**config.mk**
```make
export PLATFORM = ihp-sg13g2
export DESIGN_NAME = apb_mem_arbiter_flat
export DESIGN_NICKNAME = d
export VERILOG_FILES = /design/src/rtl/apb_mem_arbiter_if.sv /design/src/rtl/apb_mem_arbiter.sv /design/src/flat_wrapper.sv
export SDC_FILE = /design/constraint.sdc
export NUM_CORES = 1
export LEC_CHECK = 0
export BUFFER_PORTS_ARGS = -buffer_cell sg13g2_buf_2
export CORE_MARGIN = 20
export CORE_UTILIZATION = 40
export CTS_BUF_LIST = sg13g2_buf_4 sg13g2_buf_8
export CTS_CLUSTER_SIZE = 8
export DETAILED_ROUTE_END_ITERATION = 10
export PLACE_DENSITY = 0.74
export SETUP_SLACK_MARGIN = 0.2
export SYNTH_ARGS = -nofsm -noshare
export SYNTH_HDL_FRONTEND = slang
export SYNTH_SLANG_ARGS = --single-unit
export TNS_END_PERCENT = 50
```
**constraint.sdc**
```tcl
create_clock -name clk -period 1.77 [get_ports clk]
set_input_delay 0 -clock clk [delete_from_list [all_inputs] [get_ports clk]]
set_output_delay 0 -clock clk [all_outputs]
set_load 0.03 [all_outputs]
```
**src/rtl/apb_mem_arbiter_if.sv**
```systemverilog
// Bundle of the two requester ports plus the APB bus of the shared memory slave.
// The master modport is the arbiter's view; slave is the requesters plus memory.
interface apb_mem_arbiter_if #(
  parameter int ADDR_W = 32,
  parameter int DATA_W = 32
);
  logic              req0;
  logic              req1;
  logic              we0;
  logic              we1;
  logic [ADDR_W-1:0] addr0;
  logic [ADDR_W-1:0] addr1;
  logic [DATA_W-1:0] wdata0;
  logic [DATA_W-1:0] wdata1;
  logic              ack0;
  logic              ack1;
  logic              err0;
  logic              err1;
  logic [DATA_W-1:0] rdata0;
  logic [DATA_W-1:0] rdata1;
  logic              psel;
  logic              penable;
  logic              pwrite;
  logic [ADDR_W-1:0] paddr;
  logic [DATA_W-1:0] pwdata;
  logic [DATA_W-1:0] prdata;
  logic              pvalid;
  logic              busy;

  modport master (
    input  req0, req1, we0, we1, addr0, addr1, wdata0, wdata1, prdata, pvalid,
    output ack0, ack1, err0, err1, rdata0, rdata1,
           psel, penable, pwrite, paddr, pwdata, busy
  );

  modport slave (
    output req0, req1, we0, we1, addr0, addr1, wdata0, wdata1, prdata, pvalid,
    input  ack0, ack1, err0, err1, rdata0, rdata1,
           psel, penable, pwrite, paddr, pwdata, busy
  );
endinterface

```
**src/rtl/apb_mem_arbiter.sv**
```systemverilog
// Two-port APB arbiter sharing one APB memory slave between fetch (port 0) and data (port 1).
// Define APB_ARB_RR_EN for round-robin on simultaneous requests; otherwise port 0 has fixed priority.
module apb_mem_arbiter #(
  parameter int ADDR_W  = 32,
  parameter int DATA_W  = 32,
  parameter int TIMEOUT = 15
) (
  input logic               clk,
  input logic               rst,
  apb_mem_arbiter_if.master bus
);

  localparam int CNT_W = $clog2(TIMEOUT);
  localparam logic [CNT_W-1:0] TMO_LAST = CNT_W'(TIMEOUT - 1);

  typedef enum logic [2:0] {
    IDLE,
    SETUP,
    ACCESS,
    RWAIT,
    DONE
  } state_t;

  state_t            state_q;
  state_t            state_d;
  logic              gnt_q;
  logic              last_gnt_q;
  logic              we_q;
  logic              err_q;
  logic [CNT_W-1:0]  cnt_q;
  logic [ADDR_W-1:0] paddr_q;
  logic [DATA_W-1:0] pwdata_q;
  logic [DATA_W-1:0] rdata0_q;
  logic [DATA_W-1:0] rdata1_q;
  logic              any_req;
  logic              tie_pick;
  logic              win;

  logic psel_c;
  logic penable_c;
  logic pwrite_c;
  logic busy_c;
  logic ack0_c;
  logic ack1_c;
  logic err0_c;
  logic err1_c;

  assign any_req = bus.req0 | bus.req1;

`ifdef APB_ARB_RR_EN
  assign tie_pick = ~last_gnt_q;
`else
  // Fixed priority: ties always go to port 0; last_gnt is tracked but does not steer.
  assign tie_pick = last_gnt_q & 1'b0;
`endif

  always_comb begin
    win = 1'b0;
    if (bus.req0 && bus.req1) begin
      win = tie_pick;
    end else begin
      win = ~bus.req0;
    end
  end

  always_ff @(posedge clk) begin
    if (rst) begin
      state_q <= IDLE;
    end else begin
      state_q <= state_d;
    end
  end

  always_comb begin
    state_d = state_q;
    case (state_q)
      IDLE:    if (any_req) state_d = SETUP;
      SETUP:   state_d = ACCESS;
      ACCESS:  state_d = we_q ? DONE : RWAIT;
      RWAIT:   if (bus.pvalid || (cnt_q == TMO_LAST)) state_d = DONE;
      DONE:    state_d = IDLE;
      default: state_d = IDLE;
    endcase
  end

  // Bus strobes and completion pulses decode purely from the state register.
  always_comb begin
    psel_c    = 1'b0;
    penable_c = 1'b0;
    pwrite_c  = 1'b0;
    busy_c    = (state_q != IDLE);
    ack0_c    = 1'b0;
    ack1_c    = 1'b0;
    err0_c    = 1'b0;
    err1_c    = 1'b0;
    case (state_q)
      SETUP: begin
        psel_c   = 1'b1;
        pwrite_c = we_q;
      end
      ACCESS: begin
        psel_c    = 1'b1;
        penable_c = 1'b1;
        pwrite_c  = we_q;
      end
      DONE: begin
        ack0_c = ~gnt_q;
        ack1_c = gnt_q;
        err0_c = ~gnt_q & err_q;
        err1_c = gnt_q & err_q;
      end
      default: ;
    endcase
  end

  // Request capture, read-data return and timeout bookkeeping.
  always_ff @(posedge clk) begin
    if (rst) begin
      gnt_q      <= 1'b0;
      last_gnt_q <= 1'b1;
      we_q       <= 1'b0;
      err_q      <= 1'b0;
      cnt_q      <= '0;
      paddr_q    <= '0;
      pwdata_q   <= '0;
      rdata0_q   <= '0;
      rdata1_q   <= '0;
    end else begin
      case (state_q)
        IDLE: begin
          if (any_req) begin
            gnt_q    <= win;
            we_q     <= win ? bus.we1    : bus.we0;
            paddr_q  <= win ? bus.addr1  : bus.addr0;
            pwdata_q <= win ? bus.wdata1 : bus.wdata0;
            err_q    <= 1'b0;
          end
        end
        ACCESS: begin
          cnt_q <= '0;
        end
        RWAIT: begin
          if (bus.pvalid) begin
            if (gnt_q) begin
              rdata1_q <= bus.prdata;
            end else begin
              rdata0_q <= bus.prdata;
            end
            err_q <= 1'b0;
          end else if (cnt_q == TMO_LAST) begin
            err_q <= 1'b1;
          end else begin
            cnt_q <= cnt_q + CNT_W'(1);
          end
        end
        DONE: begin
          last_gnt_q <= gnt_q;
        end
        default: ;
      endcase
    end
  end

  assign bus.psel    = psel_c;
  assign bus.penable = penable_c;
  assign bus.pwrite  = pwrite_c;
  assign bus.busy    = busy_c;
  assign bus.ack0    = ack0_c;
  assign bus.ack1    = ack1_c;
  assign bus.err0    = err0_c;
  assign bus.err1    = err1_c;
  assign bus.paddr   = paddr_q;
  assign bus.pwdata  = pwdata_q;
  assign bus.rdata0  = rdata0_q;
  assign bus.rdata1  = rdata1_q;

endmodule
```
**src/flat_wrapper.sv**
```systemverilog
// flat-port wrapper written by rule: the top's interface ports become plain ports
module apb_mem_arbiter_flat 
#(
  parameter int ADDR_W  = 32,
  parameter int DATA_W  = 32,
  parameter int TIMEOUT = 15
)
  (clk, rst, bus_req0, bus_req1, bus_we0, bus_we1, bus_addr0, bus_addr1, bus_wdata0, bus_wdata1, bus_prdata, bus_pvalid, bus_ack0, bus_ack1, bus_err0, bus_err1, bus_rdata0, bus_rdata1, bus_psel, bus_penable, bus_pwrite, bus_paddr, bus_pwdata, bus_busy);
  apb_mem_arbiter_if #(.ADDR_W(ADDR_W), .DATA_W(DATA_W)) bus_i ();
  input logic clk;
  input logic rst;
  input wire logic [$bits(bus_i.req0)-1:0] bus_req0;
  input wire logic [$bits(bus_i.req1)-1:0] bus_req1;
  input wire logic [$bits(bus_i.we0)-1:0] bus_we0;
  input wire logic [$bits(bus_i.we1)-1:0] bus_we1;
  input wire logic [$bits(bus_i.addr0)-1:0] bus_addr0;
  input wire logic [$bits(bus_i.addr1)-1:0] bus_addr1;
  input wire logic [$bits(bus_i.wdata0)-1:0] bus_wdata0;
  input wire logic [$bits(bus_i.wdata1)-1:0] bus_wdata1;
  input wire logic [$bits(bus_i.prdata)-1:0] bus_prdata;
  input wire logic [$bits(bus_i.pvalid)-1:0] bus_pvalid;
  output wire logic [$bits(bus_i.ack0)-1:0] bus_ack0;
  output wire logic [$bits(bus_i.ack1)-1:0] bus_ack1;
  output wire logic [$bits(bus_i.err0)-1:0] bus_err0;
  output wire logic [$bits(bus_i.err1)-1:0] bus_err1;
  output wire logic [$bits(bus_i.rdata0)-1:0] bus_rdata0;
  output wire logic [$bits(bus_i.rdata1)-1:0] bus_rdata1;
  output wire logic [$bits(bus_i.psel)-1:0] bus_psel;
  output wire logic [$bits(bus_i.penable)-1:0] bus_penable;
  output wire logic [$bits(bus_i.pwrite)-1:0] bus_pwrite;
  output wire logic [$bits(bus_i.paddr)-1:0] bus_paddr;
  output wire logic [$bits(bus_i.pwdata)-1:0] bus_pwdata;
  output wire logic [$bits(bus_i.busy)-1:0] bus_busy;
  assign bus_i.req0 = bus_req0;
  assign bus_i.req1 = bus_req1;
  assign bus_i.we0 = bus_we0;
  assign bus_i.we1 = bus_we1;
  assign bus_i.addr0 = bus_addr0;
  assign bus_i.addr1 = bus_addr1;
  assign bus_i.wdata0 = bus_wdata0;
  assign bus_i.wdata1 = bus_wdata1;
  assign bus_i.prdata = bus_prdata;
  assign bus_i.pvalid = bus_pvalid;
  assign bus_ack0 = bus_i.ack0;
  assign bus_ack1 = bus_i.ack1;
  assign bus_err0 = bus_i.err0;
  assign bus_err1 = bus_i.err1;
  assign bus_rdata0 = bus_i.rdata0;
  assign bus_rdata1 = bus_i.rdata1;
  assign bus_psel = bus_i.psel;
  assign bus_penable = bus_i.penable;
  assign bus_pwrite = bus_i.pwrite;
  assign bus_paddr = bus_i.paddr;
  assign bus_pwdata = bus_i.pwdata;
  assign bus_busy = bus_i.busy;
  apb_mem_arbiter #(.ADDR_W(ADDR_W), .DATA_W(DATA_W), .TIMEOUT(TIMEOUT)) u_core (.clk(clk), .rst(rst), .bus(bus_i));
endmodule
```
==> results of run 1 <==
## synthesized netlist by cell type
library cell	n
and4_1	2
inv_4	1
nor3_1	18
dlygate4sd2_1	1
a22oi_1	2
buf_8	17
nand3_1	3
mux2_1	21
tiehi	1
nand2b_2	1
nor2b_1	3
nand2b_1	2
a221oi_1	3
buf_2	7
nor3_2	53
nand4_1	5
inv_1	7
mux2_2	46
buf_16	8
and2_1	7
xnor2_1	1
nor2_2	76
nand3b_1	1
nand2_1	137
buf_1	16
dfrbpq_1	138
nor2_1	61
buf_4	9
a21oi_1	69
o21ai_1	4
## kinds of logic (layout without fill, tap and decap cells)
kind of cell    after synthesis  in the layout
flops                       138            138
mux                          67             67
compound gates               78             78
simple gates                369            369
buf+inv                      66            596
xor+xnor                      1              1
other cells                   1            138
## metal layers
metal,wire [um],track usage (%)
Metal2,19700,24.7
Metal3,16300,15.3
Metal4,1040,0.383
Metal5,36,0
## final cells by class
cell class | instances | area, um^2 | area share, %
Tie cell | 138 | 1000 | 4.95
Multi-Input combinational cell | 515 | 5580 | 27.6
Clock inverter | 10 | 54.4 | 0.269
Sequential cell | 138 | 6760 | 33.4
Timing Repair Buffer | 529 | 5650 | 27.9
Clock buffer | 49 | 1160 | 5.71
Inverter | 8 | 49.0 | 0.242
## worst max-delay path: cells and delay by family (launching register included)
family	cells	cell delay (ps)
and+or+nand+nor	4	610
DFF	1	220
buffers and inverters	3	440
## worst min path at each step
stage / to / start / slack, ps / depth (start not counted)
finish: u_core.bus.paddr[26] / bus_addr0[26] / 20 / 4
CTS: u_core.bus.pwdata[3] / bus_wdata1[3] / 3 / 4
detailed placement: u_core.bus.rdata0[0] / bus_prdata[0] / 180 / 3
floorplan: u_core.bus.rdata0[0] / bus_prdata[0] / 100 / 2
global route: u_core.bus.paddr[18] / bus_addr1[18] / 3 / 4
global placement: u_core.bus.rdata1[10] / bus_prdata[10] / 180 / 3
## stage by stage
stage          cells  cell area [um^2]  hold WS, ps  util (%)
6_report        1387             20300         20.3      62.2
3_3_place_gp    1192             16800          179      51.7
3_5_place_dp    1193             16800          180      51.7
5_1_grt         1387             20300         3.24      62.2
2_1_floorplan    857             14500          101         -
4_1_cts         1386             20200         2.54      62.1
## power by group
part           internal, mW  total, mW  switching, mW
registers              4.58       4.70          0.117
logic                 0.791       1.76          0.967
clock network          2.04       3.08           1.04
## state kept, by name, indices dropped and copies added, names as in the netlist
name and flops:
u_core.bus.paddr 32, u_core.bus.rdata1 32, u_core.err_q 1, u_core.bus.pwdata 32, u_core.bus.rdata0 32, u_core.gnt_q 1, u_core.we_q 1, u_core.cnt_q 4
u_core.state_q 3
## repair_timing
action | in CTS | in global routing
setup buffers | 0 | 1
setup endpoints to repair | 0 | 6
hold buffers | 134 | 0
hold endpoints to repair | 118 | 0
==> metrics.csv, run 1 <==
stage,metric,value,unit
status,status,"finished, violations left",
status,violations,fanout limit,
logic_synthesis,synth.area.mux_share,9.63,%
logic_synthesis,synth.yosys.seq_area_share,50.1,%
detailed_routing,drc,0,
worst_hold_path,hp-class,in -> reg,
power,peakVddDrop,7.71,mV
logic_synthesis,ys_ff_latch,138,
placed_design,preCtsSetupSlack,239,ps
critical_path,reg2regPathDepth,7,
global_routing,grt_pass1_vias,7602,
timing,drv_fanout,1,
floorplanning,floorplan.initialDensity,41.4,%
layout,drive_above_1_share,39.1,%
cts,cts.sinks,138,
logic_synthesis,synth-simple-area-share,26.2,%
critical_path,critPathCapture,u_core.bus.pwdata[10],
cts,cts_buffers,49,
critical_path,r2r-start,u_core.state_q[2],
layout,syn_to_final_growth,50.2,%
critical_path,cp-startpoint,u_core.state_q[2],
cts,clk_path_buf_depth,3,
logic_synthesis,ys_warn_count,1,
floorplanning,fp.dieArea,0.0500,mm^2
timing,fin_tns_setup,0,ps
layout,final_cell_mix,"buf_2 (315), dfrbpq_1 (138), tiehi (138)",
power,power.leakage,949,nW
global_routing,grt_util_all_layers,9.83,%
critical_path,path_cells,"nor3_2, inv_4, nor2_2, buf_1, buf_2, nor2_2, nor3_2",
global_routing,grt_max_degree,17,
layout,final_nets,1546,
critical_path,required,1940,ps
logic_synthesis,syn_area,0.0135,mm^2
cts,cts_tree,built,
logic_synthesis,synth_compound_area_share,5.39,%
timing,worst_clock_skew,7.82,ps
timing,setup_viol,0,
timing,period_minus_slack,1400,ps
detailed_routing,via_count,7061,
global_routing,antenna_found_initial,0,
critical_path,r2r_slack,370,ps
logic_synthesis,synth_xor_area_share,0.108,%
placed_design,hpwlAfterDp,26.8,mm
power,fin_total_pwr,9.53,mW
placed_design,gp_congestion,0.621,
floorplanning,die_w,224,um
detailed_routing,wirelength,37.1,mm
floorplanning,fp.dieH,224,um
global_routing,grt_first_pass_wirelength,56.3,mm
critical_path,slowest_delay,260,ps
cts,cts_resized,0,
detailed_routing,antenna_left,0,
cts,clk_pin_slew,30,ps
cts,ctsRootBufferMaster,buf_8,
layout,antenna_cells,0,
critical_path,crit_type,reg -> reg,
critical_path,cp-start-kind,flip-flop,
detailed_routing,routedWlPerCell,26.7,um
timing,worst_slew_pin_slew,321,ps
logic_synthesis,synth_comb_area_leader,simple AND/OR/NAND/NOR gates,
placed_design,io_buffers,302,
timing,layout_setup_ws,366,ps
logic_synthesis,synth_top_area_share,50.1,%
global_routing,grt-ovfl-total,0,
critical_path,critPathMaxFanout,8,
logic_synthesis,synth_cells,720,
floorplanning,core_area,0.0326,mm^2
critical_path,crit_arrival,1570,ps
timing,grt_setup_unrepaired,no,
floorplanning,io-pin-count,303,
cts,clk_latency,300,ps
timing,hold_viol,0,
timing,slew_headroom,87.2,%
timing,timing.fmax,712,MHz
logic_synthesis,yosysTopAreaCell,dfrbpq_1,
logic_synthesis,synth.avg_cell_area,18.7,um^2
cts,htree_levels,5,
critical_path,cp-end-kind,flip-flop,
floorplanning,row_count,47,
detailed_routing,vias_per_cell,5.09,
critical_path,slowest_stage,nor3_2,
detailed_routing,dr.pass1.iters,5,
layout,final_common_cell,buf_2,
run,cap_violations,0,
layout,fill_cells,1571,
logic_synthesis,yosys.cell_types.count,30,
timing,slew_violations,0,
power,p_per_area,471,mW/mm^2
logic_synthesis,yosys-top-cells-area,"dfrbpq_1 (50%), nand2_1 (7.4%), mux2_2 (6.8%)",
timing,period_share,79.3,%
detailed_routing,drt_iter0_markers,313,
critical_path,r2r_end,u_core.bus.pwdata[10],
floorplanning,taps,0,
No activity file was read; power rests on OpenSTA's default activity.
==> run 2, diff against run 1 <==
Clock period 1.77 ns to 1.4 ns, I/O delays scaled along.
==> metrics.csv, run 2 (synthesis results as in run 1) <==
stage,metric,value,unit,change
floorplanning,fp.dieH,224,um,unchanged
global_routing,busiest_layer,Metal2,,
placed_design,preCtsSetupSlack,119,ps,-120 ps
timing,drv_fanout,1,,unchanged
critical_path,slowest_stage,dfrbpq_2,,
detailed_routing,wirelength,37.7,mm,+1.5%
detailed_routing,via_count,7215,,+2.2%
cts,clk_path_buf_depth,3,,unchanged
power,comb_power_share,19.2,%,+0.8 points
critical_path,crit_arrival,1310,ps,-260 ps
critical_path,cp-end-kind,flip-flop,,
detailed_routing,dr.pass1.iters,4,,-1
layout,drive_above_1_share,40.7,%,+1.5 points
cts,clk_pin_slew,20,ps,about the same
critical_path,r2r_slack,270,ps,-100 ps
critical_path,slowest_delay,220,ps,-40 ps
critical_path,critical_path.top_delay_family,simple AND/OR/NAND/NOR gates,,
timing,worst_clock_skew,4.77,ps,-3.06 ps
floorplanning,taps,0,,unchanged
global_routing,grt_first_pass_wirelength,56.2,mm,-0.26%
critical_path,critPathMaxFanout,7,,-1
layout,syn_to_final_growth,52.1,%,
placed_design,hpwlAfterDp,26.7,mm,-0.36%
timing,fin_tns_setup,0,ps,unchanged
power,internal-power,9.46,mW,+28%
layout,multi_input_area,0.00560,mm^2,+0.33%
power,power.share.sequential,48.8,%,-0.5 points
global_routing,grt_max_degree,17,,unchanged
critical_path,r2r_end,u_core.bus.rdata1[26],,
placed_design,gp_congestion,0.621,,about the same
detailed_routing,drt_iter0_markers,349,,+12%
critical_path,reg2regPathDepth,6,,-1
floorplanning,io-pin-count,303,,unchanged
cts,ctsRootBufferMaster,buf_8,,
detailed_routing,routedWlPerCell,27.1,um,+1.2%
timing,layout_setup_ws,271,ps,-95.5 ps
worst_hold_path,hp-class,in -> reg,,
layout,final_nets,1551,,+0.32%
layout,final_common_cell,buf_2,,
timing,worst_slew_pin_slew,241,ps,-79.3 ps
power,peakVddDrop,11.3,mV,+47%
timing,period_share,80.7,%,+1.4 points
power,power.leakage,945,nW,-0.41%
placed_design,dpl-instance-area,0.0169,mm^2,+0.54%
timing,worst_hold_slack,26.0,ps,+5.69 ps
detailed_routing,drc,0,,unchanged
layout,antenna_cells,0,,unchanged
timing,timing.fmax,885,MHz,+24%
worst_hold_path,hold_start,bus_wdata0[2],,
status,status,"finished, violations left",,
detailed_routing,antenna_left,0,,unchanged
timing,hold_viol,0,,unchanged
power,p_switching,2.72,mW,+28%
floorplanning,floorplan.initialDensity,41.4,%,unchanged
detailed_routing,metal4_wirelength,1.11,mm,+6.6%
power,power_frac_clock,32.0,%,-0.3 points
timing,slew_headroom,90.4,%,+3.2 points
detailed_routing,vias_per_cell,5.18,,+1.8%
cts,cts_tree,built,,
timing,grt_setup_unrepaired,no,,
critical_path,r2r-start,u_core.state_q[1],,
run,cap_violations,0,,unchanged
floorplanning,core_area,0.0326,mm^2,unchanged
floorplanning,die_w,224,um,unchanged
cts,htree_levels,5,,unchanged
critical_path,required,1580,ps,-360 ps
worst_hold_path,whs_endpoint,u_core.bus.pwdata[2],,
cts,cts.sinks,138,,unchanged
status,violations,fanout limit,,
power,p_sw_share,22.3,%,+0.040 points
layout,final_cell_mix,"buf_2 (321), dlygate4sd3_1 (140), tiehi (138)",,
global_routing,grt_util_all_layers,9.84,%,+0.011 points
global_routing,grt-ovfl-total,0,,unchanged
detailed_routing,dr_wl_metal3,16.5,mm,+1.2%
critical_path,path_buf_inv,2,,-1
layout,fin_area,0.0205,mm^2,+1.3%
timing,slew_violations,0,,unchanged
floorplanning,row_count,47,,unchanged
global_routing,groute.layer.metal2.usage,25.2,%,+0.45 points
cts,clk_latency,300,ps,about the same
global_routing,antenna_found_initial,0,,unchanged
detailed_routing,drt-metal2-wl,20.0,mm,+1.7%
layout,regArea,0.00677,mm^2,about the same
timing,period_minus_slack,1130,ps,-274 ps
critical_path,path_cells,"nor2b_2, nand4_1, buf_2, buf_1, nand2_1, a21oi_1",,
global_routing,metal3_usage,15.3,%,about the same
timing,setup_viol,0,,unchanged
cts,cts_buffers,49,,unchanged
layout,fill_cells,1538,,-2.1%
global_routing,grt_use_metal4,0,%,-0.38 points
power,p_per_area,594,mW/mm^2,+26%
floorplanning,fp.dieArea,0.0500,mm^2,unchanged
global_routing,grt_pass1_vias,7551,,-0.67%
worst_hold_path,min_path_cells,4,,unchanged
critical_path,cp-start-kind,flip-flop,,
placed_design,io_buffers,302,,unchanged
critical_path,crit_type,reg -> reg,,
[run 2: changes by cell type in the layout (fill, tap and decap cells not counted), sizes merged]
cell / before / now
buf: 444 / 443
dlygate4sd3: 134 / 140
[run 2: through the flow]
| stage | power, mW | instances | utilization [%] |
|---|---|---|---|
| 6_report | 12.2 | 1392 | 62.9 |
| 3_3_place_gp | 7.94 | 1190 | 52.0 |
| 3_5_place_dp | 7.97 | 1190 | 52.0 |
| 2_1_floorplan | 7.43 | 857 | - |
| 5_1_grt | 12.6 | 1392 | 62.9 |
| 4_1_cts | 12.2 | 1390 | 62.8 |
[run 2: routing by layer]
layer,vias up,share of wire [%]
Metal5,-,0
Metal4,0,2.9
Metal1,3695,-
Metal3,181,44
Metal2,3339,53
[run 2: tightest hold or removal path, cell delays in order]
cell    delay [ps]
buf_2           60
mux2_2         110
nor2_2          40
nor3_2          50
[run 2: cell type report]
cell class                 instances  area share, %
tie                              138           4.88
clock buffer                      49           5.64
clock inverter                    10          0.265
timing repair buffer             534           28.7
inverter                           8          0.239
multi-input combinational        515           27.3
sequential                       138           33.0
[run 2: power by group through the flow]
stage                     Combinational (mW)  Sequential [mW]  Clock, mW
after floorplan                         1.19             6.24          0
after global placement                  1.97             5.97          0
after detailed placement                1.99             5.98          0
after CTS                               2.29             5.94       3.94
after global routing                    2.51             5.97       4.15
final                                   2.34             5.94       3.90
[run 2: timing repair]
item                                    4_1_cts  5_1_grt
pin swaps                                     1        2
gates resized for setup                       2       12
setup buffers                                 2        1
cloned                                        0        0
hold buffers                                139        1
endpoints found under the hold margin       121        1
endpoints found under the setup margin       54       78
[run 2: worst max-delay path by stage]
| stage | from | to | cells past startpoint |
|---|---|---|---|
| finish | u_core.state_q[1] | u_core.bus.rdata1[26] | 6 |
| global route | u_core.state_q[1] | u_core.bus.rdata1[27] | 6 |
| CTS | u_core.state_q[2] | bus_err0 | 5 |
| detailed placement | u_core.state_q[0] | u_core.bus.paddr[28] | 6 |
| global placement | u_core.state_q[0] | u_core.bus.pwdata[25] | 6 |
| floorplan | u_core.state_q[0] | u_core.bus.paddr[11] | 8 |
